Note: the PDK is modified. The flow below ran on ASAP7 with modified .lib files, in which the cells' delays, pin capacitances and power were randomly rescaled. The results are therefore not those of the original ASAP7. The other PDK files (.lef, .gds, wire RC) are unchanged.

### config.mk
export PLATFORM = asap7
export DESIGN_NAME = fetch_unit
export DESIGN_NICKNAME = d
export VERILOG_FILES = /design/src/rtl/fetch_unit.sv
export SDC_FILE = /design/constraint.sdc
export NUM_CORES = 1
export LEC_CHECK = 0
export BUFFER_PORTS_ARGS = -buffer_cell BUFx2_ASAP7_75t_R
export CORE_AREA = 1 1 13.4 22.8
export CORNER = TC
export CTS_CLUSTER_DIAMETER = 5
export DETAILED_ROUTE_END_ITERATION = 16
export DIE_AREA = 0 0 14.4 23.8
export GPL_TIMING_DRIVEN = 0
export MAX_ROUTING_LAYER = M5
export PLACE_DENSITY = 0.81
export SYNTH_ARGS = -nofsm -noshare
export SYNTH_HDL_FRONTEND = slang
export SYNTH_SLANG_ARGS = --single-unit
export TC_NLDM_LIB_FILES = /design/modified/asap7sc7p5t_AO_RVT_TT_nldm_211120.lib /design/modified/asap7sc7p5t_INVBUF_RVT_TT_nldm_220122.lib /design/modified/asap7sc7p5t_OA_RVT_TT_nldm_211120.lib /design/modified/asap7sc7p5t_SIMPLE_RVT_TT_nldm_211120.lib /design/modified/asap7sc7p5t_SEQ_RVT_TT_nldm_220123.lib
export TNS_END_PERCENT = 50
### constraint.sdc
# times in ps, capacitances in fF
create_clock -name clk -period 428 [get_ports clk]
set_input_delay 85.6 -clock clk [delete_from_list [all_inputs] [get_ports clk]]
set_output_delay 85.6 -clock clk [all_outputs]
set_load 2 [all_outputs]
### src/rtl/fetch_unit.sv
// ---------------------------------------------------------------------------
// fetch_unit
//
// Instruction-fetch stage. Owns the program-counter register that sits
// directly after the next-PC mux. Issues single-outstanding requests to
// instruction memory and buffers returned words in a 2-entry FIFO toward
// decode. A redirect from execute (pcSrc) flushes buffered and in-flight
// instructions.
//
// Optional feature macro: FETCH_BYPASS_EN
//   defined   : a word returning into an empty FIFO is presented to decode in
//               the same cycle (combinational bypass), saving one cycle.
//   undefined : decode outputs come from the FIFO only (fully registered).
//
// Parameters
//   RESET_PC    PC value loaded on reset.
//
// Ports
//   clk         sole clock, rising edge
//   rst_n       synchronous active-low reset
//   pcNext      next PC from the next-PC mux (target or pcPlusFour)
//   pcSrc       redirect / flush strobe from execute
//   pc          current fetch PC register
//   pcPlusFour  pc + 4 (mod 2^32), back to the next-PC mux
//   imemReq     instruction-memory request
//   imemAddr    request address (always equal to pc)
//   imemGnt     memory accepted the request this cycle
//   imemRvalid  read data valid
//   imemRdata   read data
//   instValid   instruction available to decode
//   instData    instruction word
//   instPc      address of instData
//   instReady   decode accepts this cycle
// ---------------------------------------------------------------------------
module fetch_unit #(
    parameter logic [31:0] RESET_PC = 32'h0000_0000
) (
    input  logic        clk,
    input  logic        rst_n,
    input  logic [31:0] pcNext,
    input  logic        pcSrc,
    output logic [31:0] pc,
    output logic [31:0] pcPlusFour,
    output logic        imemReq,
    output logic [31:0] imemAddr,
    input  logic        imemGnt,
    input  logic        imemRvalid,
    input  logic [31:0] imemRdata,
    output logic        instValid,
    output logic [31:0] instData,
    output logic [31:0] instPc,
    input  logic        instReady
);

    typedef enum logic [1:0] {
        S_FETCH,  // requesting when the FIFO has room
        S_WAIT,   // request granted, waiting for the response
        S_HOLD,   // FIFO full, waiting for decode to pop
        S_DROP    // response outstanding for a squashed address
    } state_t;

    state_t      r_state;
    state_t      w_state_next;
    logic [31:0] r_pc;
    logic [31:0] r_req_pc;

    logic [31:0] r_fifo_pc   [2];
    logic [31:0] r_fifo_data [2];
    logic        r_rd_ptr;
    logic        r_wr_ptr;
    logic [1:0]  r_count;

    logic        w_req;
    logic        w_gnt;
    logic        w_resp;
    logic        w_bypass;
    logic        w_push;
    logic        w_pop;

    // Request only from FETCH with room in the FIFO; forced low in reset.
    assign w_req  = rst_n && (r_state == S_FETCH) && (r_count != 2'd2);
    assign w_gnt  = w_req && imemGnt;
    // A response that belongs to the current (non-squashed) stream.
    assign w_resp = (r_state == S_WAIT) && imemRvalid && !pcSrc;

`ifdef FETCH_BYPASS_EN
    assign w_bypass  = w_resp && (r_count == 2'd0);
    assign instValid = (r_count != 2'd0) || w_bypass;
    assign instData  = w_bypass ? imemRdata : r_fifo_data[r_rd_ptr];
    assign instPc    = w_bypass ? r_req_pc  : r_fifo_pc[r_rd_ptr];
`else
    assign w_bypass  = 1'b0;
    assign instValid = (r_count != 2'd0);
    assign instData  = r_fifo_data[r_rd_ptr];
    assign instPc    = r_fifo_pc[r_rd_ptr];
`endif

    // A bypassed word consumed by decode this cycle never enters the FIFO.
    assign w_push = w_resp && !(w_bypass && instReady);
    // A pop in the flush cycle is meaningless: the FIFO is being cleared.
    assign w_pop  = (r_count != 2'd0) && instReady && !pcSrc;

    assign pc         = r_pc;
    assign pcPlusFour = r_pc + 32'd4;
    assign imemAddr   = r_pc;
    assign imemReq    = w_req;

    // NOTE: every output of a combinational block gets a default first, so
    // no path through the case statement leaves a value held (no latch).
    always_comb begin
        w_state_next = r_state;
        case (r_state)
            S_FETCH: begin
                if (pcSrc) begin
                    // A grant in the redirect cycle was for the old pc.
                    w_state_next = w_gnt ? S_DROP : S_FETCH;
                end else if (r_count == 2'd2) begin
                    w_state_next = S_HOLD;
                end else if (w_gnt) begin
                    w_state_next = S_WAIT;
                end
            end
            S_WAIT: begin
                if (imemRvalid) begin
                    w_state_next = S_FETCH;
                end else if (pcSrc) begin
                    w_state_next = S_DROP;
                end
            end
            S_HOLD: begin
                if (pcSrc || w_pop || (r_count != 2'd2)) begin
                    w_state_next = S_FETCH;
                end
            end
            S_DROP: begin
                if (imemRvalid) begin
                    w_state_next = S_FETCH;
                end
            end
            default: w_state_next = S_FETCH;
        endcase
    end

    // NOTE: state registers use non-blocking assignments so every flop
    // samples pre-edge values regardless of statement order.
    always_ff @(posedge clk) begin
        if (!rst_n) begin
            r_state  <= S_FETCH;
            r_pc     <= RESET_PC;
            r_req_pc <= RESET_PC;
            r_rd_ptr <= 1'b0;
            r_wr_ptr <= 1'b0;
            r_count  <= 2'd0;
        end else begin
            r_state <= w_state_next;
            if (pcSrc || w_gnt) begin
                r_pc <= pcNext;
            end
            if (w_gnt) begin
                r_req_pc <= r_pc;
            end
            if (pcSrc) begin
                r_rd_ptr <= 1'b0;
                r_wr_ptr <= 1'b0;
                r_count  <= 2'd0;
            end else begin
                if (w_push) begin
                    r_wr_ptr <= ~r_wr_ptr;
                end
                if (w_pop) begin
                    r_rd_ptr <= ~r_rd_ptr;
                end
                r_count <= r_count + {1'b0, w_push} - {1'b0, w_pop};
            end
        end
    end

    // NOTE: FIFO storage is deliberately not reset; r_count qualifies every
    // read, so stale contents are never observed.
    always_ff @(posedge clk) begin
        if (w_push) begin
            r_fifo_pc[r_wr_ptr]   <= r_req_pc;
            r_fifo_data[r_wr_ptr] <= imemRdata;
        end
    end

endmodule

### asap7_excerpts/config.mk
# Some lines of asap7/config.mk
# The design's config.mk overrides what is set with ?=.
export DONT_USE_CELLS          = *x1p*_ASAP7* *xp*_ASAP7*
export DONT_USE_CELLS          += SDF* ICG*
export IO_PLACER_H             ?= M4
export IO_PLACER_V             ?= M5
export PLACE_DENSITY ?= 0.60
export MIN_ROUTING_LAYER       ?= M2
export MIN_CLK_ROUTING_LAYER   ?= M4
export MAX_ROUTING_LAYER       ?= M7
### asap7_excerpts/tech.lef
# Some lines of asap7/lef/asap7_tech_1x_201209.lef
LAYER M1
  TYPE ROUTING ;
  DIRECTION VERTICAL ;
  PITCH 0.036 ;
  WIDTH 0.018 ;
END M1
LAYER M2
  TYPE ROUTING ;
  DIRECTION HORIZONTAL ;
  WIDTH 0.018 ;
  PITCH 0.045 0.036 ;
END M2
LAYER M3
  TYPE ROUTING ;
  DIRECTION VERTICAL ;
  PITCH 0.036 ;
  WIDTH 0.018 ;
END M3
LAYER M4
  TYPE ROUTING ;
  DIRECTION HORIZONTAL ;
  PITCH 0.048 ;
  WIDTH 0.024 ;
END M4
LAYER M5
  TYPE ROUTING ;
  DIRECTION VERTICAL ;
  PITCH 0.048 ;
  WIDTH 0.024 ;
END M5
LAYER M6
  TYPE ROUTING ;
  DIRECTION HORIZONTAL ;
  PITCH 0.064 ;
  WIDTH 0.032 ;
END M6
LAYER M7
  TYPE ROUTING ;
  DIRECTION VERTICAL ;
  PITCH 0.064 ;
  WIDTH 0.032 ;
  TYPE ROUTING ;
  DIRECTION VERTICAL ;
END M7
# Some lines of asap7/lef/asap7sc7p5t_28_R_1x_220121a.lef
SITE asap7sc7p5t
  CLASS CORE ;
  SIZE 0.054 BY 0.270 ;
END asap7sc7p5t
### asap7_excerpts/setRC.tcl
# Some lines of asap7/setRC.tcl
# Resistance in kohm and capacitance in fF, per um of wire. Final timing uses extracted values instead.
set_layer_rc -layer M2 -resistance 4.62311E-02 -capacitance 1.84542E-01
set_layer_rc -layer M3 -resistance 3.63251E-02 -capacitance 1.53955E-01
set_layer_rc -layer M4 -resistance 2.03083E-02 -capacitance 1.89434E-01
set_layer_rc -layer M5 -resistance 1.93005E-02 -capacitance 1.71593E-01
set_layer_rc -layer M6 -resistance 1.18619E-02 -capacitance 1.76146E-01
set_layer_rc -layer M7 -resistance 1.25311E-02 -capacitance 1.47030E-01
set_wire_rc -signal -resistance 3.23151E-02 -capacitance 1.73323E-01
set_wire_rc -clock -resistance 5.13971E-02 -capacitance 1.44549E-01
### asap7_excerpts/modified/cells.lib
/* modified .lib (not the original values) */
/* An excerpt, not the whole library; the values are the modified ones that the flow read. It holds,
   for a selection of cell families, the type with the most total area after synthesis (run 1). It
   also covers part of the worst setup path after synthesis (run 1). Some of that path's arcs have
   their delay table, with only the index points near the path's slews and loads. Further tables are
   examples, with their first few index points only. Units and nominal conditions, the same in each
   file, are given once. Other cells, attributes and tables are omitted. */
/* /design/modified/asap7sc7p5t_AO_RVT_TT_nldm_211120.lib (modified) */
library (asap7sc7p5t_AO_RVT_TT_nldm_211120) {
  delay_model : table_lookup;
  capacitive_load_unit (1,ff);
  leakage_power_unit : "1pW";
  time_unit : "1ps";
  voltage_unit : "1V";
  nom_voltage : 0.7;
  lu_table_template (delay_template_7x7_x1) {
    variable_1 : input_net_transition;
    variable_2 : total_output_net_capacitance;
  }
  cell (AO21x1_ASAP7_75t_R) {
    area : 0.08748;
    leakage_power () {
      value : 77.6531;
    }
    pin (Y) {
      direction : output;
      function : "(A1 * A2) + (B)";
      max_capacitance : 46.08;
      timing () {
        related_pin : "A1";
        timing_sense : positive_unate;
        timing_type : combinational;
        cell_rise (delay_template_7x7_x1) {
          index_1 ("5, 10");
          index_2 ("0.72, 1.44");
          values ( \
            "14.8091, 17.7157", \
            "15.7931, 18.6983" \
          );
        }
      }
    }
    pin (A1) {
      direction : input;
      capacitance : 0.500422;
    }
    pin (A2) {
      direction : input;
      capacitance : 0.513018;
    }
    pin (B) {
      direction : input;
      capacitance : 0.513663;
    }
  }
}
/* /design/modified/asap7sc7p5t_INVBUF_RVT_TT_nldm_220122.lib (modified) */
library (asap7sc7p5t_INVBUF_RVT_TT_nldm_211120) {
  lu_table_template (delay_template_7x7_x1) {
    variable_1 : input_net_transition;
    variable_2 : total_output_net_capacitance;
  }
  power_lut_template (power_template_7x7_x1) {
    variable_1 : input_transition_time;
    variable_2 : total_output_net_capacitance;
  }
  cell (BUFx2_ASAP7_75t_R) {
    area : 0.0729;
    leakage_power () {
      value : 81.8556;
    }
    pin (Y) {
      direction : output;
      function : "A";
      max_capacitance : 92.16;
      timing () {
        related_pin : "A";
        timing_sense : positive_unate;
        timing_type : combinational;
        cell_fall (delay_template_7x7_x1) {
          index_1 ("5, 10, 20, 40");
          index_2 ("1.44, 2.88, 5.76");
          values ( \
            "21.9781, 25.6061, 31.8688", \
            "23.9836, 27.6374, 33.9008", \
            "28.3628, 31.9147, 38.0984", \
            "36.0228, 39.7717, 46.0598" \
          );
        }
      }
      internal_power () {
        related_pin : "A";
        rise_power (power_template_7x7_x1) {
          index_1 ("5, 10");
          index_2 ("1.44, 2.88, 5.76");
          values ( \
            "0.118179, 0.123831, 0.128934", \
            "0.115701, 0.120883, 0.126662" \
          );
        }
      }
    }
    pin (A) {
      direction : input;
      capacitance : 0.438109;
    }
  }
  cell (INVx1_ASAP7_75t_R) {
    area : 0.04374;
    leakage_power () {
      value : 43.485;
    }
    pin (Y) {
      direction : output;
      function : "!A";
      max_capacitance : 46.08;
      timing () {
        related_pin : "A";
        timing_sense : negative_unate;
        timing_type : combinational;
        cell_rise (delay_template_7x7_x1) {
          index_1 ("5, 10");
          index_2 ("0.72, 1.44, 2.88");
          values ( \
            "6.00922, 8.56189, 13.5507", \
            "7.56844, 10.1058, 15.0622" \
          );
        }
      }
    }
    pin (A) {
      direction : input;
      capacitance : 0.471145;
    }
  }
}
/* /design/modified/asap7sc7p5t_OA_RVT_TT_nldm_211120.lib (modified) */
library (asap7sc7p5t_OA_RVT_TT_nldm_211120) {
  lu_table_template (delay_template_7x7_x1) {
    variable_1 : input_net_transition;
    variable_2 : total_output_net_capacitance;
  }
  power_lut_template (power_template_7x7_x1) {
    variable_1 : input_transition_time;
    variable_2 : total_output_net_capacitance;
  }
  cell (OA21x2_ASAP7_75t_R) {
    area : 0.10206;
    leakage_power () {
      value : 90.6892;
    }
    pin (Y) {
      direction : output;
      function : "(A1 * B) + (A2 * B)";
      max_capacitance : 92.16;
      timing () {
        related_pin : "A1";
        timing_sense : positive_unate;
        timing_type : combinational;
        cell_rise (delay_template_7x7_x1) {
          index_1 ("5, 10, 20");
          index_2 ("1.44, 2.88");
          values ( \
            "27.5557, 32.3736", \
            "29.5426, 34.3572", \
            "33.8672, 38.6087" \
          );
        }
      }
      internal_power () {
        related_pin : "B";
        when : "(!A1 * A2)";
        rise_power (power_template_7x7_x1) {
          index_1 ("5, 10");
          index_2 ("1.44, 2.88, 5.76");
          values ( \
            "0.118426, 0.124149, 0.129955", \
            "0.115901, 0.121452, 0.127406" \
          );
        }
      }
    }
    pin (A1) {
      direction : input;
      capacitance : 0.360545;
    }
    pin (A2) {
      direction : input;
      capacitance : 0.380179;
    }
    pin (B) {
      direction : input;
      capacitance : 0.372225;
    }
  }
}
/* /design/modified/asap7sc7p5t_SIMPLE_RVT_TT_nldm_211120.lib (modified) */
library (asap7sc7p5t_SIMPLE_RVT_TT_nldm_211120) {
  lu_table_template (delay_template_7x7_x1) {
    variable_1 : input_net_transition;
    variable_2 : total_output_net_capacitance;
  }
  cell (AND2x2_ASAP7_75t_R) {
    area : 0.08748;
    leakage_power () {
      value : 134.807;
    }
    pin (Y) {
      direction : output;
      function : "(A * B)";
      max_capacitance : 92.16;
      timing () {
        related_pin : "A";
        timing_sense : positive_unate;
        timing_type : combinational;
        cell_fall (delay_template_7x7_x1) {
          index_1 ("10, 20");
          index_2 ("1.44, 2.88");
          values ( \
            "24.332, 27.9481", \
            "28.47, 31.9553" \
          );
        }
      }
    }
    pin (A) {
      direction : input;
      capacitance : 0.372161;
    }
    pin (B) {
      direction : input;
      capacitance : 0.405268;
    }
  }
  cell (NAND2x1_ASAP7_75t_R) {
    area : 0.08748;
    leakage_power () {
      value : 49.2672;
    }
    pin (Y) {
      direction : output;
      function : "(!A) + (!B)";
      max_capacitance : 46.08;
      timing () {
        related_pin : "A";
        timing_sense : negative_unate;
        timing_type : combinational;
        cell_rise (delay_template_7x7_x1) {
          index_1 ("5, 10, 20");
          index_2 ("0.72, 1.44");
          values ( \
            "10.7922, 13.875", \
            "12.5762, 15.7602", \
            "16.3807, 19.5047" \
          );
        }
      }
    }
    pin (A) {
      direction : input;
      capacitance : 0.673324;
    }
    pin (B) {
      direction : input;
      capacitance : 0.673425;
    }
  }
  cell (NOR2x1_ASAP7_75t_R) {
    area : 0.08748;
    leakage_power () {
      value : 63.1884;
    }
    pin (Y) {
      direction : output;
      function : "(!A * !B)";
      max_capacitance : 46.08;
      timing () {
        related_pin : "A";
        timing_sense : negative_unate;
        timing_type : combinational;
        cell_rise (delay_template_7x7_x1) {
          index_1 ("5, 10");
          index_2 ("0.72, 1.44, 2.88");
          values ( \
            "9.21118, 11.9957, 17.4812", \
            "10.7035, 13.51, 19.024" \
          );
        }
      }
    }
    pin (A) {
      direction : input;
      capacitance : 0.86117;
    }
    pin (B) {
      direction : input;
      capacitance : 0.874775;
    }
  }
  cell (OR3x1_ASAP7_75t_R) {
    area : 0.08748;
    leakage_power () {
      value : 62.2355;
    }
    pin (Y) {
      direction : output;
      function : "(A) + (B) + (C)";
      max_capacitance : 46.08;
    }
    pin (A) {
      direction : input;
      capacitance : 0.496868;
    }
    pin (B) {
      direction : input;
      capacitance : 0.464572;
    }
    pin (C) {
      direction : input;
      capacitance : 0.464812;
    }
  }
  cell (OR4x1_ASAP7_75t_R) {
    area : 0.10206;
    pin (Y) {
      direction : output;
      function : "(A) + (B) + (C) + (D)";
      max_capacitance : 46.08;
      timing () {
        related_pin : "C";
        timing_sense : positive_unate;
        timing_type : combinational;
        cell_fall (delay_template_7x7_x1) {
          index_1 ("20, 40");
          index_2 ("0.72, 1.44");
          values ( \
            "34.7489, 38.3853", \
            "38.1828, 41.8076" \
          );
        }
      }
      timing () {
        related_pin : "D";
        timing_sense : positive_unate;
        timing_type : combinational;
        cell_fall (delay_template_7x7_x1) {
          index_1 ("20, 40, 80");
          index_2 ("0.72, 1.44, 2.88, 5.76");
          values ( \
            "35.1986, 38.829, 44.7005, 54.5308", \
            "38.2355, 41.8553, 47.6971, 57.5243", \
            "42.5938, 46.3267, 52.4002, 62.388" \
          );
        }
      }
    }
    pin (A) {
      direction : input;
      capacitance : 0.500787;
    }
    pin (B) {
      direction : input;
      capacitance : 0.463558;
    }
    pin (C) {
      direction : input;
      capacitance : 0.460133;
    }
    pin (D) {
      direction : input;
      capacitance : 0.476475;
    }
  }
  cell (XNOR2x2_ASAP7_75t_R) {
    area : 0.16038;
    leakage_power () {
      value : 193.96;
    }
    pin (Y) {
      direction : output;
      function : "(A * B) + (!A * !B)";
      max_capacitance : 92.16;
      timing () {
        related_pin : "A";
        timing_sense : positive_unate;
        timing_type : combinational;
        when : "B";
        cell_rise (delay_template_7x7_x1) {
          index_1 ("5, 10");
          index_2 ("1.44, 2.88, 5.76");
          values ( \
            "18.5456, 21.6754, 27.0504", \
            "19.5234, 22.6529, 28.0289" \
          );
        }
      }
    }
    pin (A) {
      direction : input;
      capacitance : 0.992108;
    }
    pin (B) {
      direction : input;
      capacitance : 0.959155;
    }
  }
}
/* /design/modified/asap7sc7p5t_SEQ_RVT_TT_nldm_220123.lib (modified) */
library (asap7sc7p5t_SEQ_RVT_TT_nldm_220123) {
  lu_table_template (delay_template_7x7) {
    variable_1 : input_net_transition;
    variable_2 : total_output_net_capacitance;
  }
  power_lut_template (passive_power_template_7x1) {
    variable_1 : input_transition_time;
  }
  cell (DFFHQNx1_ASAP7_75t_R) {
    area : 0.2916;
    leakage_power () {
      value : 220.548;
    }
    pin (QN) {
      direction : output;
      function : "IQN";
      max_capacitance : 46.08;
      timing () {
        related_pin : "CLK";
        timing_sense : non_unate;
        timing_type : rising_edge;
        cell_fall (delay_template_7x7) {
          index_1 ("5, 10");
          index_2 ("2.88, 5.76");
          values ( \
            "54.8188, 66.3752", \
            "56.4353, 67.9921" \
          );
        }
      }
    }
    pin (CLK) {
      direction : input;
      capacitance : 0.360799;
      internal_power () {
        when : "(!D * !QN)";
        fall_power (passive_power_template_7x1) {
          index_1 ("5, 10, 20");
          values ( \
            "0.384471, 0.382171, 0.378219" \
          );
        }
      }
    }
    pin (D) {
      direction : input;
      capacitance : 0.424705;
    }
    ff (IQN,IQNN) {
      clocked_on : "CLK";
      next_state : "!D";
    }
  }
}
(results with the modified .lib)
# Word level (Yosys, flattened, before mapping)
# Memories as Yosys holds them, arrays and structs flattened. A register that Yosys moved wholly into a read port is not among the register bits.
# Index checks and enable logic that the tools add are counted.
[classes] eq_ne=9 n_addsub=3 n_reduce_logical=15 mux=15 n_bitwise=3
[op_table] op="$add A32 B3 Y32 const B" count=1
[op_table] op="$mux W2" count=8
[op_table] op="$pmux W2 S4" count=1
[op_table] op="$logic_and A1 B1 Y1" count=7
[op_table] op="$eq A2 B2 Y1 const B" count=3
[op_table] op="$mux W1" count=6
[op_table] op="$ne A2 B2 Y1 const B" count=3
[op_table] op="$ne A4 B3 Y1 const B" count=1
[op_table] op="$reduce_and A4 Y1" count=1
[op_table] op="$logic_or A1 B1 Y1" count=3
[op_table] op="$ne A3 B3 Y1 const B" count=1
[op_table] op="$not A1 Y1" count=3
[op_table] op="$add A2 B1 Y2" count=1
[op_table] op="$eq A2 B1 Y1 const B" count=1
[op_table] op="$logic_not A2 Y1" count=1
[op_table] op="$reduce_bool A2 Y1" count=1
[op_table] op="$reduce_or A2 Y1" count=1
[op_table] op="$sub A2 B1 Y2" count=1
[op_table] op="$logic_not A1 Y1" count=1
[word_totals] register_bits=70 n_memories=2 output_inout_bits=162 ram_bits=128 wordCells=53
[mem_list] name="r_fifo_data" words=2 word_bits=32 read_ports=1 rd_ports_with_merged_regs=1 write_ports=1 line="68" source="logic [31:0] r_fifo_data [2];"
[mem_list] name="r_fifo_pc" words=2 word_bits=32 read_ports=1 rd_ports_with_merged_regs=1 write_ports=1 line="67" source="logic [31:0] r_fifo_pc [2];"

# Depth between registers and ports, before layout
# Gate-level depths: netlist (run 1).
[logic_depth] word_depth=8 ltp_mapped=8 ltp_nobuf=5

# Worst setup path before layout (run 1)
# Ideal clock, no wire load.
[synth_path] path_type="reg2out" from="register r_pc[2], in the netlist imemAddr[2]" to="output port pcPlusFour[19]" setup_slack_ps=67.6 t_arrival_ps=274.8 path_stages_with_launch=7 t_required_ps=342.4 path_cell_list="DFFHQNx1 > OR5x1 > OR4x1 > BUFx2 > OR4x1 > OR3x1 > AND2x2"
[synth_between] elab_chain_len=1
[synth_rtl] item="start, declared" line="64" source="logic [31:0] r_pc;"
[synth_rtl] item="start signal, assigned" line="157" source="r_pc <= pcNext;"
[synth_rtl] item="$add A32 B3 Y32" line="104" source="assign pcPlusFour = r_pc + 32'd4;"
[synth_rtl] item="end, declared" line="43" source="output logic [31:0] pcPlusFour,"
# Every way passes these cells.

# Worst setup path after layout (run 1)
[layout_path] from="register r_pc[6], in the netlist imemAddr[6]" to="output port pcPlusFour[19]"
# The elaborated chain is that of the path after synthesis.

# Use of the excerpt's cells after synthesis (run 1)
[synth_cell_usage] cell="DFFHQNx1" count=199 area_um2=58.028
[synth_cell_usage] cell="BUFx2" count=206 area_um2=15.017
[synth_cell_usage] cell="OA21x2" count=100 area_um2=10.206
[synth_cell_usage] cell="NAND2x1" count=103 area_um2=9.010
[synth_cell_usage] cell="AND2x2" count=81 area_um2=7.086
[synth_cell_usage] cell="OR3x1" count=78 area_um2=6.823
[synth_cell_usage] cell="INVx1" count=137 area_um2=5.992
[synth_cell_usage] cell="AO21x1" count=68 area_um2=5.949
[synth_cell_usage] cell="NOR2x1" count=36 area_um2=3.149
[synth_cell_usage] cell="XNOR2x2" count=18 area_um2=2.887
[synth_cell_usage] cell="OR4x1" count=12 area_um2=1.225
[synth_cell_usage] cell="other types (14)" count=189 area_um2=22.264
[synth_cell_usage] cell="all cells" count=1227 area_um2=147.637

# Worst setup path after synthesis (run 1), arc by arc
# Ideal clock, no wire load.
[synth_path_start] path_type="reg2out" launch_clk_at_ps=0.0
[synth_arcs] cell="DFFHQNx1" pins="CLK->QN" edges="rise->fall" input_transition_ps=0.0 load_fF=4.99 cell_delay_ps=61.7
[synth_arcs] cell="OR5x1" pins="A->Y" edges="fall->fall" input_transition_ps=44.9 load_fF=2.40 cell_delay_ps=49.3
[synth_arcs] cell="OR4x1" pins="C->Y" edges="fall->fall" input_transition_ps=25.3 load_fF=0.44 cell_delay_ps=34.2
[synth_arcs] cell="BUFx2" pins="A->Y" edges="fall->fall" input_transition_ps=10.9 load_fF=4.27 cell_delay_ps=31.0
[synth_arcs] cell="OR4x1" pins="D->Y" edges="fall->fall" input_transition_ps=22.4 load_fF=1.94 cell_delay_ps=41.2
[synth_arcs] cell="OR3x1" pins="C->Y" edges="fall->fall" input_transition_ps=20.1 load_fF=1.23 cell_delay_ps=30.0
[synth_arcs] cell="AND2x2" pins="A->Y" edges="fall->fall" input_transition_ps=14.0 load_fF=2.00 cell_delay_ps=27.4
[synth_capture] t_arrival_ps=274.8 t_required_ps=342.4 setup_slack_ps=67.6

(results with the modified .lib)
==> results.json, run 1 <==
{
  "cp_slowest_cell": "OR4x2",
  "crit_family": "simple AND/OR/NAND/NOR gates",
  "drc_errors": 0,
  "fp-row-count": 80,
  "die_h_um": 23.8,
  "yosys-top-cells-area": "DFFHQNx1 (39%), BUFx2 (10%), OA21x2 (6.9%)",
  "wl_per_cell_um": 1.77,
  "numPortBuffers": 230,
  "path_buf_inv": 1,
  "drt_iter0_markers": 193,
  "drt-total-wl_mm": 2.94,
  "drive_above_1_share_pct": 54.2,
  "required_ps": 342,
  "cts_tree": "done",
  "drt-m2-wl_mm": 1.06,
  "dpl.hpwl_mm": 2.33,
  "synth_top_area_share_pct": 39.3,
  "min_delay_path_depth": 2,
  "critical_path_class": "flop to primary output",
  "synth-async-reset-ratio_pct": 0,
  "synthFlopType": "DFFHQNx1",
  "cts-root-buf": "BUFx8",
  "crit_chain": "OR5x1, OR4x2, OR4x1, OR3x1, AND2x2, BUFx6f",
  "wl_m3_mm": 1.54,
  "wl_m4_um": 229,
  "die-area_um2": 343,
  "cp-end-kind": "primary output",
  "r2r-start": "r_state[0]",
  "final_cells": 1660,
  "outcome": "complete, but fails checks",
  "max_freq_mhz": 2260,
  "ant_nets": 0,
  "synth_most_common_cell": "BUFx2",
  "synth_common_cells": "BUFx2 (206), DFFHQNx1 (199), INVx1 (137), NAND2x1 (103), OA21x2 (100)",
  "cts-htree-levels": 4,
  "gp_congestion": 0.632,
  "skew_ps": 6.94,
  "track_usage_pct": 13.9,
  "synth_nets": 1297,
  "ys_ff_latch": 199,
  "vias": 10202,
  "slew_headroom_pct": 78.1,
  "synth.distinct_cells": 25,
  "start_util_pct": 55.3,
  "fillers": 1426,
  "place_inst": 1617,
  "final_nets": 1557,
  "ctsHoldBuffers": 0,
  "drt-pass1-iter-count": 4,
  "final_area_um2": 178,
  "violations": "negative setup slack",
  "start_kind": "flop",
  "clk_latency_ps": 89,
  "syn_inst": 1227,
  "cp_max_fo": 6,
  "io_pins": 232,
  "postPlaceCellArea_um2": 169,
  "seq_area_frac_synth_pct": 39.3,
  "tightest_slew_ps": 70.0,
  "place_ws_ps": 28.1,
  "cpPeakStageDelay_ps": 51,
  "grt_pass1_vias": 9963,
  "core-area_um2": 267,
  "grt_pass1_wl_mm": 4.70,
  "crit_arrival_ps": 357,
  "hold_slack_ps": 18.0,
  "period_minus_slack_ps": 443,
  "rsz0062_at_grt": "yes",
  "setup_viol": 15,
  "synth_top_area_cell": "DFFHQNx1",
  "clk_path_buf_depth": 2,
  "cp.depth": 6,
  "fin_crit_sh_pct": 103,
  "via_per_inst": 6.15,
  "cts_sinks": 199,
  "powerDensity_nw_per_um2": 9210,
  "setup_ws_ps": -14.8,
  "die_w_um": 14.4,
  "worstSetupStartpoint": "imemAddr[6]",
  "hold_viol_final": 0,
  "numCtsBuffers": 17,
  "ir_drop_v": 0.00364,
  "hp-start": "imemRdata[29]",
  "grt_overflow": 0,
  "grt_max_degree": 17,
  "max_cap_viol_count": 0,
  "p_leak_uw": 0.125,
  "clk_pin_slew_ps": 16,
  "synth_area_um2": 148,
  "hold_class": "primary input to flop",
  "area_growth_pct": 20.5,
  "syn_avg_cell_area_um2": 0.120,
  "slew_viol_final": 0,
  "antennaDiodeCount": 0,
  "synth_warnings": 1,
  "reg2regPathDepth": 7
}
final cells by class:
class / count / area, um2 / area share, %
Buffer: 269 / 22.8 / 12.8
Clock buffer: 22 / 5.98 / 3.36
Inverter: 137 / 5.99 / 3.37
Sequential cell: 199 / 58.0 / 32.6
Timing Repair Buffer: 242 / 18.9 / 10.6
Clock inverter: 10 / 0.860 / 0.483
Tap cell: 160 / 4.67 / 2.62
Multi-Input combinational cell: 621 / 60.8 / 34.2
flip-flops by register name (all words and copies together), names as in the netlist, named ones only:
name	flops
r_state	2
r_count	2
r_wr_ptr	1
imemAddr	32
r_fifo_pc	64
r_fifo_data	64
r_rd_ptr	1
r_req_pc	32
final timing paths:
kind                        end  slack (ps)
max reg2reg        imemAddr[28]         121
max              pcPlusFour[19]         -15
min          r_fifo_data[0][29]          18
min reg2reg    r_fifo_pc[0][20]          47
power by group:
part           switching [uW]  internal, uW  leakage, uW
clock                     179           207      0.00641
sequential               81.2           527       0.0433
combinational             276           369       0.0750
total                     536          1100        0.125
through the flow:
step                utilization, %  TNS, ps  power, uW
finish                        66.6    -92.5       1640
global route                  66.6     -343       1710
CTS                           66.6     -168       1650
detailed placement            63.3        0       1260
global placement              63.3        0       1260
floorplan                        -        0       1110
layer usage:
metal | part of all wire, % | vias to the layer above | track usage (%)
M1 | - | 4272 | -
M2 | 36 | 5313 | 20.5
M3 | 52 | 513 | 24.1
M4 | 7.8 | 104 | 3.58
M5 | 3.7 | 0 | 3.10
M6 | 0 | 0 | -
M7 | 0 | - | -
cells by family (layout without fill, tap and decap cells):
| group | Yosys count | count (layout) | share of synthesized area, % |
|---|---|---|---|
| AO/OA/AOI/OAI | 278 | 278 | 19.7 |
| XOR/XNOR | 19 | 19 | 2.06 |
| buffers and inverters | 407 | 680 | 19.5 |
| flip-flops | 199 | 199 | 39.3 |
| AND/OR/NAND/NOR | 324 | 324 | 19.4 |
placed cells by master, fill, tap and decap left out:
cell	n
AND2x2	81
BUFx6f	51
BUFx4f	2
OR3x1	78
AOI21x1	35
AO31x2	1
OA21x2	100
INVx4	1
OR4x2	1
XOR2x2	1
AO32x1	1
OR2x2	3
OR4x1	11
OR5x1	2
BUFx3	40
NOR2x1	36
NAND2x1	103
BUFx8	4
OAI21x1	8
AND4x1	2
INVx1	137
XNOR2x2	18
AND3x1	6
INVx5	4
INVx3	5
AND5x1	1
OA211x2	65
BUFx2	420
BUFx16f	16
DFFHQNx1	199
AO21x1	68
what timing repair did:
action / CTS / global route
setup buffers: 12 / 0
pin swaps: 14 / 11
resized for setup: 39 / 2
setup endpoints to repair: 19 / 20
Power figures use the tool's default switching activity.
==> run 2, diff against run 1 <==
--- a/config.mk
+++ b/config.mk
@@ -11,9 +11,11 @@
 export CTS_CLUSTER_DIAMETER = 5
 export DETAILED_ROUTE_END_ITERATION = 16
 export DIE_AREA = 0 0 14.4 23.8
+export GPL_ROUTABILITY_DRIVEN = 0
 export GPL_TIMING_DRIVEN = 0
 export MAX_ROUTING_LAYER = M5
 export PLACE_DENSITY = 0.81
+export SETUP_SLACK_MARGIN = 2.0
 export SYNTH_ARGS = -nofsm -noshare
 export SYNTH_HDL_FRONTEND = slang
 export SYNTH_SLANG_ARGS = --single-unit
(results with the modified .lib)
==> run 2 against run 1 <==
  * The flow still finishes with violations (negative setup slack)
  * Largest cell class unchanged
  * Critical path type unchanged
  * Worst setup slack hardly changed
  * Critical endpoint unchanged
  * Fmax hardly changed
  * Sequential power hardly changed
  * Total power hardly changed
==> results.json, run 2 (synthesis gave the netlist of run 1 again) <==
{
  "outcome": "complete, but fails checks",
  "violations": "negative setup slack",
  "drc_errors": 0,
  "area_growth_pct": 20.6,
  "layout_common_cells": "BUFx2 (418), DFFHQNx1 (199), INVx1 (137)",
  "path_buf_inv": 1,
  "ir_drop_v": 0.00365,
  "io_pins": 232,
  "endpoint": "pcPlusFour[19]",
  "antennaDiodeCount": 0,
  "tns_ps": -92.9,
  "rsz0062_at_grt": "yes",
  "period_minus_slack_ps": 443,
  "setup_ws_ps": -14.8,
  "max_freq_mhz": 2260,
  "reg_top3": "r_fifo_data x64, r_fifo_pc x64",
  "final_area_um2": 178,
  "start_util_pct": 55.3,
  "wl_m3_mm": 1.54,
  "crit_arrival_ps": 357,
  "hold_viol_final": 0,
  "cts-root-buf": "BUFx8",
  "reg2reg_to": "imemAddr[28]",
  "cp-end-kind": "primary output",
  "cp.depth": 6,
  "clk_pin_slew_ps": 16,
  "final_common_cell": "BUFx2",
  "top_layer": "M5",
  "wl_m4_um": 232,
  "hold_class": "primary input to flop",
  "ant_nets": 0,
  "die_h_um": 23.8,
  "cts-htree-levels": 4,
  "max_cap_viol_count": 0,
  "dpl.hpwl_mm": 2.33,
  "setup_viol": 15,
  "postPlaceCellArea_um2": 169,
  "crit_family": "simple AND/OR/NAND/NOR gates",
  "crit_chain": "OR5x1, OR4x2, OR4x1, OR3x1, AND2x2, BUFx6f",
  "place_ws_ps": 28.1,
  "grt_pass1_wl_mm": 4.70,
  "numPortBuffers": 230,
  "drt_iter0_markers": 189,
  "p_leak_uw": 0.125,
  "fin_crit_sh_pct": 103,
  "reg2regPathDepth": 7,
  "vias": 10193,
  "cpPeakStageDelay_ps": 51,
  "drive_above_1_share_pct": 54.2,
  "r2r_slack_ps": 120,
  "slew_headroom_pct": 78.1,
  "numCtsBuffers": 17,
  "wl_per_cell_um": 1.77,
  "cp_slowest_cell": "OR4x2",
  "slew_viol_final": 0,
  "die_w_um": 14.4,
  "worstSetupStartpoint": "imemAddr[6]",
  "powerDensity_nw_per_um2": 9210,
  "final_nets": 1557,
  "tightest_slew_ps": 70.0,
  "fp-row-count": 80,
  "core-area_um2": 267,
  "grt_max_degree": 17,
  "clk_latency_ps": 89,
  "ctsHoldBuffers": 0,
  "drt-pass1-iter-count": 4,
  "skew_ps": 6.27,
  "start_kind": "flop",
  "r2r-start": "r_state[0]",
  "die-area_um2": 343,
  "drt-total-wl_mm": 2.94,
  "via_per_inst": 6.14,
  "cts_tree": "done",
  "grt_overflow": 0,
  "required_ps": 342,
  "grt_pass1_vias": 9963,
  "cp_max_fo": 6,
  "clk_path_buf_depth": 2,
  "track_usage_pct": 13.9,
  "critical_path_class": "flop to primary output",
  "drt-m2-wl_mm": 1.06,
  "cts_sinks": 199
}
-- run 2: cell count changes in the layout (fill, tap and decap cells not counted) --
cell and change:
BUFx2 -2, BUFx3 +2
-- run 2: area by class of cell --
| type | instances | area (um2) |
|---|---|---|
| Fill cell | 1426 | 89.1 |
| Sequential cell | 199 | 58.0 |
| Inverter | 137 | 5.99 |
| Buffer | 269 | 22.8 |
| Clock buffer | 22 | 5.98 |
| Tap cell | 160 | 4.67 |
| Timing Repair Buffer | 242 | 18.9 |
| Clock inverter | 10 | 0.860 |
| Multi-Input combinational cell | 621 | 60.8 |
-- run 2: power breakdown --
part,internal [uW],switching (uW)
sequential,527,81.2
combinational,369,276
clock,207,179
total,1100,536
-- run 2: metrics by stage --
| stage | instances | power (uW) | hold slack (ps) | util, % |
|---|---|---|---|---|
| after floorplan | 1227 | 1110 | 46.0 | - |
| after global routing | 1660 | 1710 | 13.2 | 66.6 |
| after global placement | 1617 | 1260 | 47.0 | 63.3 |
| final | 1660 | 1640 | 18.0 | 66.6 |
| after CTS | 1660 | 1650 | 16.4 | 66.6 |
| after detailed placement | 1617 | 1260 | 47.5 | 63.3 |
-- run 2: routing by layer --
metal,up-vias,global-route usage (%)
M4,104,3.58
M7,-,-
M2,5318,20.5
M1,4272,-
M6,0,-
M3,499,24.1
M5,0,3.10
-- run 2: repair_timing --
action                                  CTS  global route
resized for setup                        39             4
setup buffers                            12             0
pin swaps                                14            11
endpoints found under the setup margin   19            23
-- run 2: worst min-delay path by stage --
| stage | from | slack (ps) | cells past startpoint | endpoint |
|---|---|---|---|---|
| global placement | r_fifo_pc[0][17] | 47 | 1 | r_fifo_pc[0][17] |
| global route | imemRdata[29] | 13 | 2 | r_fifo_data[0][29] |
| finish | imemRdata[29] | 18 | 2 | r_fifo_data[0][29] |
| CTS | imemRdata[29] | 16 | 2 | r_fifo_data[0][29] |
| detailed placement | r_fifo_pc[0][20] | 47 | 1 | r_fifo_pc[0][20] |
| floorplan | r_fifo_pc[0][0] | 46 | 1 | r_fifo_pc[0][0] |
==> run 3, diff against run 2 <==
==> constraint.sdc (replaced) <==
# times in ps, capacitances in fF
create_clock -name clk -period 428 [get_ports clk]
set_input_delay 64.2 -clock clk [delete_from_list [all_inputs] [get_ports clk]]
set_output_delay 64.2 -clock clk [all_outputs]
set_load 2 [all_outputs]
(results with the modified .lib)
==> run 3 against run 2 <==
  * The run now ends clean
  * Routed wire length increased by 0.82%
  * Largest cell class unchanged
  * Via count increased by 1.7%
  * Design area increased by 0.93%
  * Combinational power about the same
  * Critical endpoint unchanged
  * Critical path type unchanged
==> results.json, run 3 (synthesis gave the netlist of run 1 again) <==
{
  "powerDensity_nw_per_um2": 9140,
  "final_cells": 1691,
  "die_h_um": 23.8,
  "core-area_um2": 267,
  "dpl.hpwl_mm": 2.33,
  "clk_path_buf_depth": 2,
  "numCtsBuffers": 17,
  "hold_viol_final": 0,
  "ant_nets": 0,
  "final_common_cell": "BUFx2",
  "max_freq_mhz": 2370,
  "drt-pass1-iter-count": 4,
  "p_leak_uw": 0.125,
  "via_per_inst": 6.13,
  "clk_latency_ps": 89,
  "tightest_slew_ps": 69.8,
  "rsz0062_at_grt": "yes",
  "max_cap_viol_count": 0,
  "io_pins": 232,
  "clk_pin_slew_ps": 16,
  "setup_viol": 0,
  "cts_sinks": 199,
  "crit_arrival_ps": 357,
  "outcome": "complete, no violations",
  "cp-end-kind": "primary output",
  "grt_pass1_wl_mm": 4.74,
  "area_growth_pct": 21.7,
  "layout_common_cells": "BUFx2 (458), DFFHQNx1 (199), INVx1 (137)",
  "skew_ps": 6.58,
  "drt_iter0_markers": 199,
  "setup_ws_ps": 6.56,
  "fin_crit_sh_pct": 98.5,
  "grt_overflow": 0,
  "critical_path_class": "flop to primary output",
  "cpPeakStageDelay_ps": 51,
  "grt_max_degree": 17,
  "hold_class": "primary input to flop",
  "drt-m2-wl_mm": 1.08,
  "final_nets": 1588,
  "period_minus_slack_ps": 421,
  "vias": 10366,
  "fp-row-count": 80,
  "antennaDiodeCount": 0,
  "cts_tree": "done",
  "start_util_pct": 55.3,
  "drc_errors": 0,
  "reg_top3": "r_fifo_data x64, r_fifo_pc x64",
  "slew_viol_final": 0,
  "cts-htree-levels": 4,
  "die_w_um": 14.4,
  "die-area_um2": 343,
  "wl_m3_mm": 1.55,
  "place_ws_ps": 49.5,
  "crit_chain": "OR5x1, OR4x2, OR4x1, OR3x1, AND2x2, BUFx6f",
  "start_kind": "flop",
  "drt-total-wl_mm": 2.96,
  "cts-root-buf": "BUFx8",
  "cp_max_fo": 6,
  "slew_headroom_pct": 78.2,
  "wl_m4_um": 226,
  "grt_pass1_vias": 10109,
  "drive_above_1_share_pct": 55.1,
  "hold_slack_ps": 17.1,
  "numPortBuffers": 230,
  "cp_slowest_cell": "OR4x2",
  "place_inst": 1617,
  "track_usage_pct": 14.0,
  "required_ps": 364,
  "ir_drop_v": 0.00357,
  "wl_per_cell_um": 1.75
}
==> run 3: changes by cell type in the layout (fill, tap and decap cells not counted), sizes merged <==
cell | previous run | this run
BUF | 533 | 564
==> run 3: final cells by class <==
type,count,area (um2)
Inverter,137,5.99
Buffer,269,22.8
Sequential cell,199,58.0
Timing Repair Buffer,273,20.6
Tap cell,160,4.67
Clock buffer,22,5.98
Fill cell,1430,87.5
Multi-Input combinational cell,621,60.8
Clock inverter,10,0.860
==> run 3: timing repair <==
| action | 4_1_cts | 5_1_grt |
|---|---|---|
| setup buffers | 10 | 1 |
| resized for setup | 2 | 19 |
| endpoints found under the hold margin | 32 | 0 |
| hold buffers | 32 | 0 |
| endpoints found under the setup margin | 19 | 13 |
| pin swaps | 7 | 6 |
==> run 3: report_power, final <==
part / internal (uW) / switching, uW
registers: 527 / 81.4
clock network: 207 / 180
logic: 370 / 277
==> run 3: worst paths after layout <==
path                            slack [ps]  cells after the start                  to              from
worst max-delay path                     7                      6      pcPlusFour[19]       imemAddr[6]
worst min-delay path                    17                      3  r_fifo_data[0][29]     imemRdata[29]
worst max register to register         120                      7        imemAddr[28]        r_state[0]
worst min register to register          47                      1    r_fifo_pc[0][20]  r_fifo_pc[0][20]
==> run 3: per-layer routing <==
layer  share of wire, %  vias up  GRT usage, %
M3                   52      506          24.4
M1                    -     4334             -
M6                    0        0             -
M7                    0        -             -
M4                  7.6      103          3.46
M2                   36     5423          20.8
M5                  3.6        0          3.03
==> run 3: through the flow <==
step                      util [%]  setup TNS, ps  instance area [um2]  total power [uW]
after floorplan                  -              0                  148              1110
after global routing          67.3          -22.3                  180              1710
after CTS                     67.0              0                  179              1650
after detailed placement      63.3              0                  169              1260
after global placement        63.3              0                  169              1260
final                         67.3              0                  180              1640
==> run 3: critical path, delay by kind of cell (launching register included) <==
kind,cells,cell delay (ps)
flops,1,48
buf+inv,1,21
simple gates,5,196
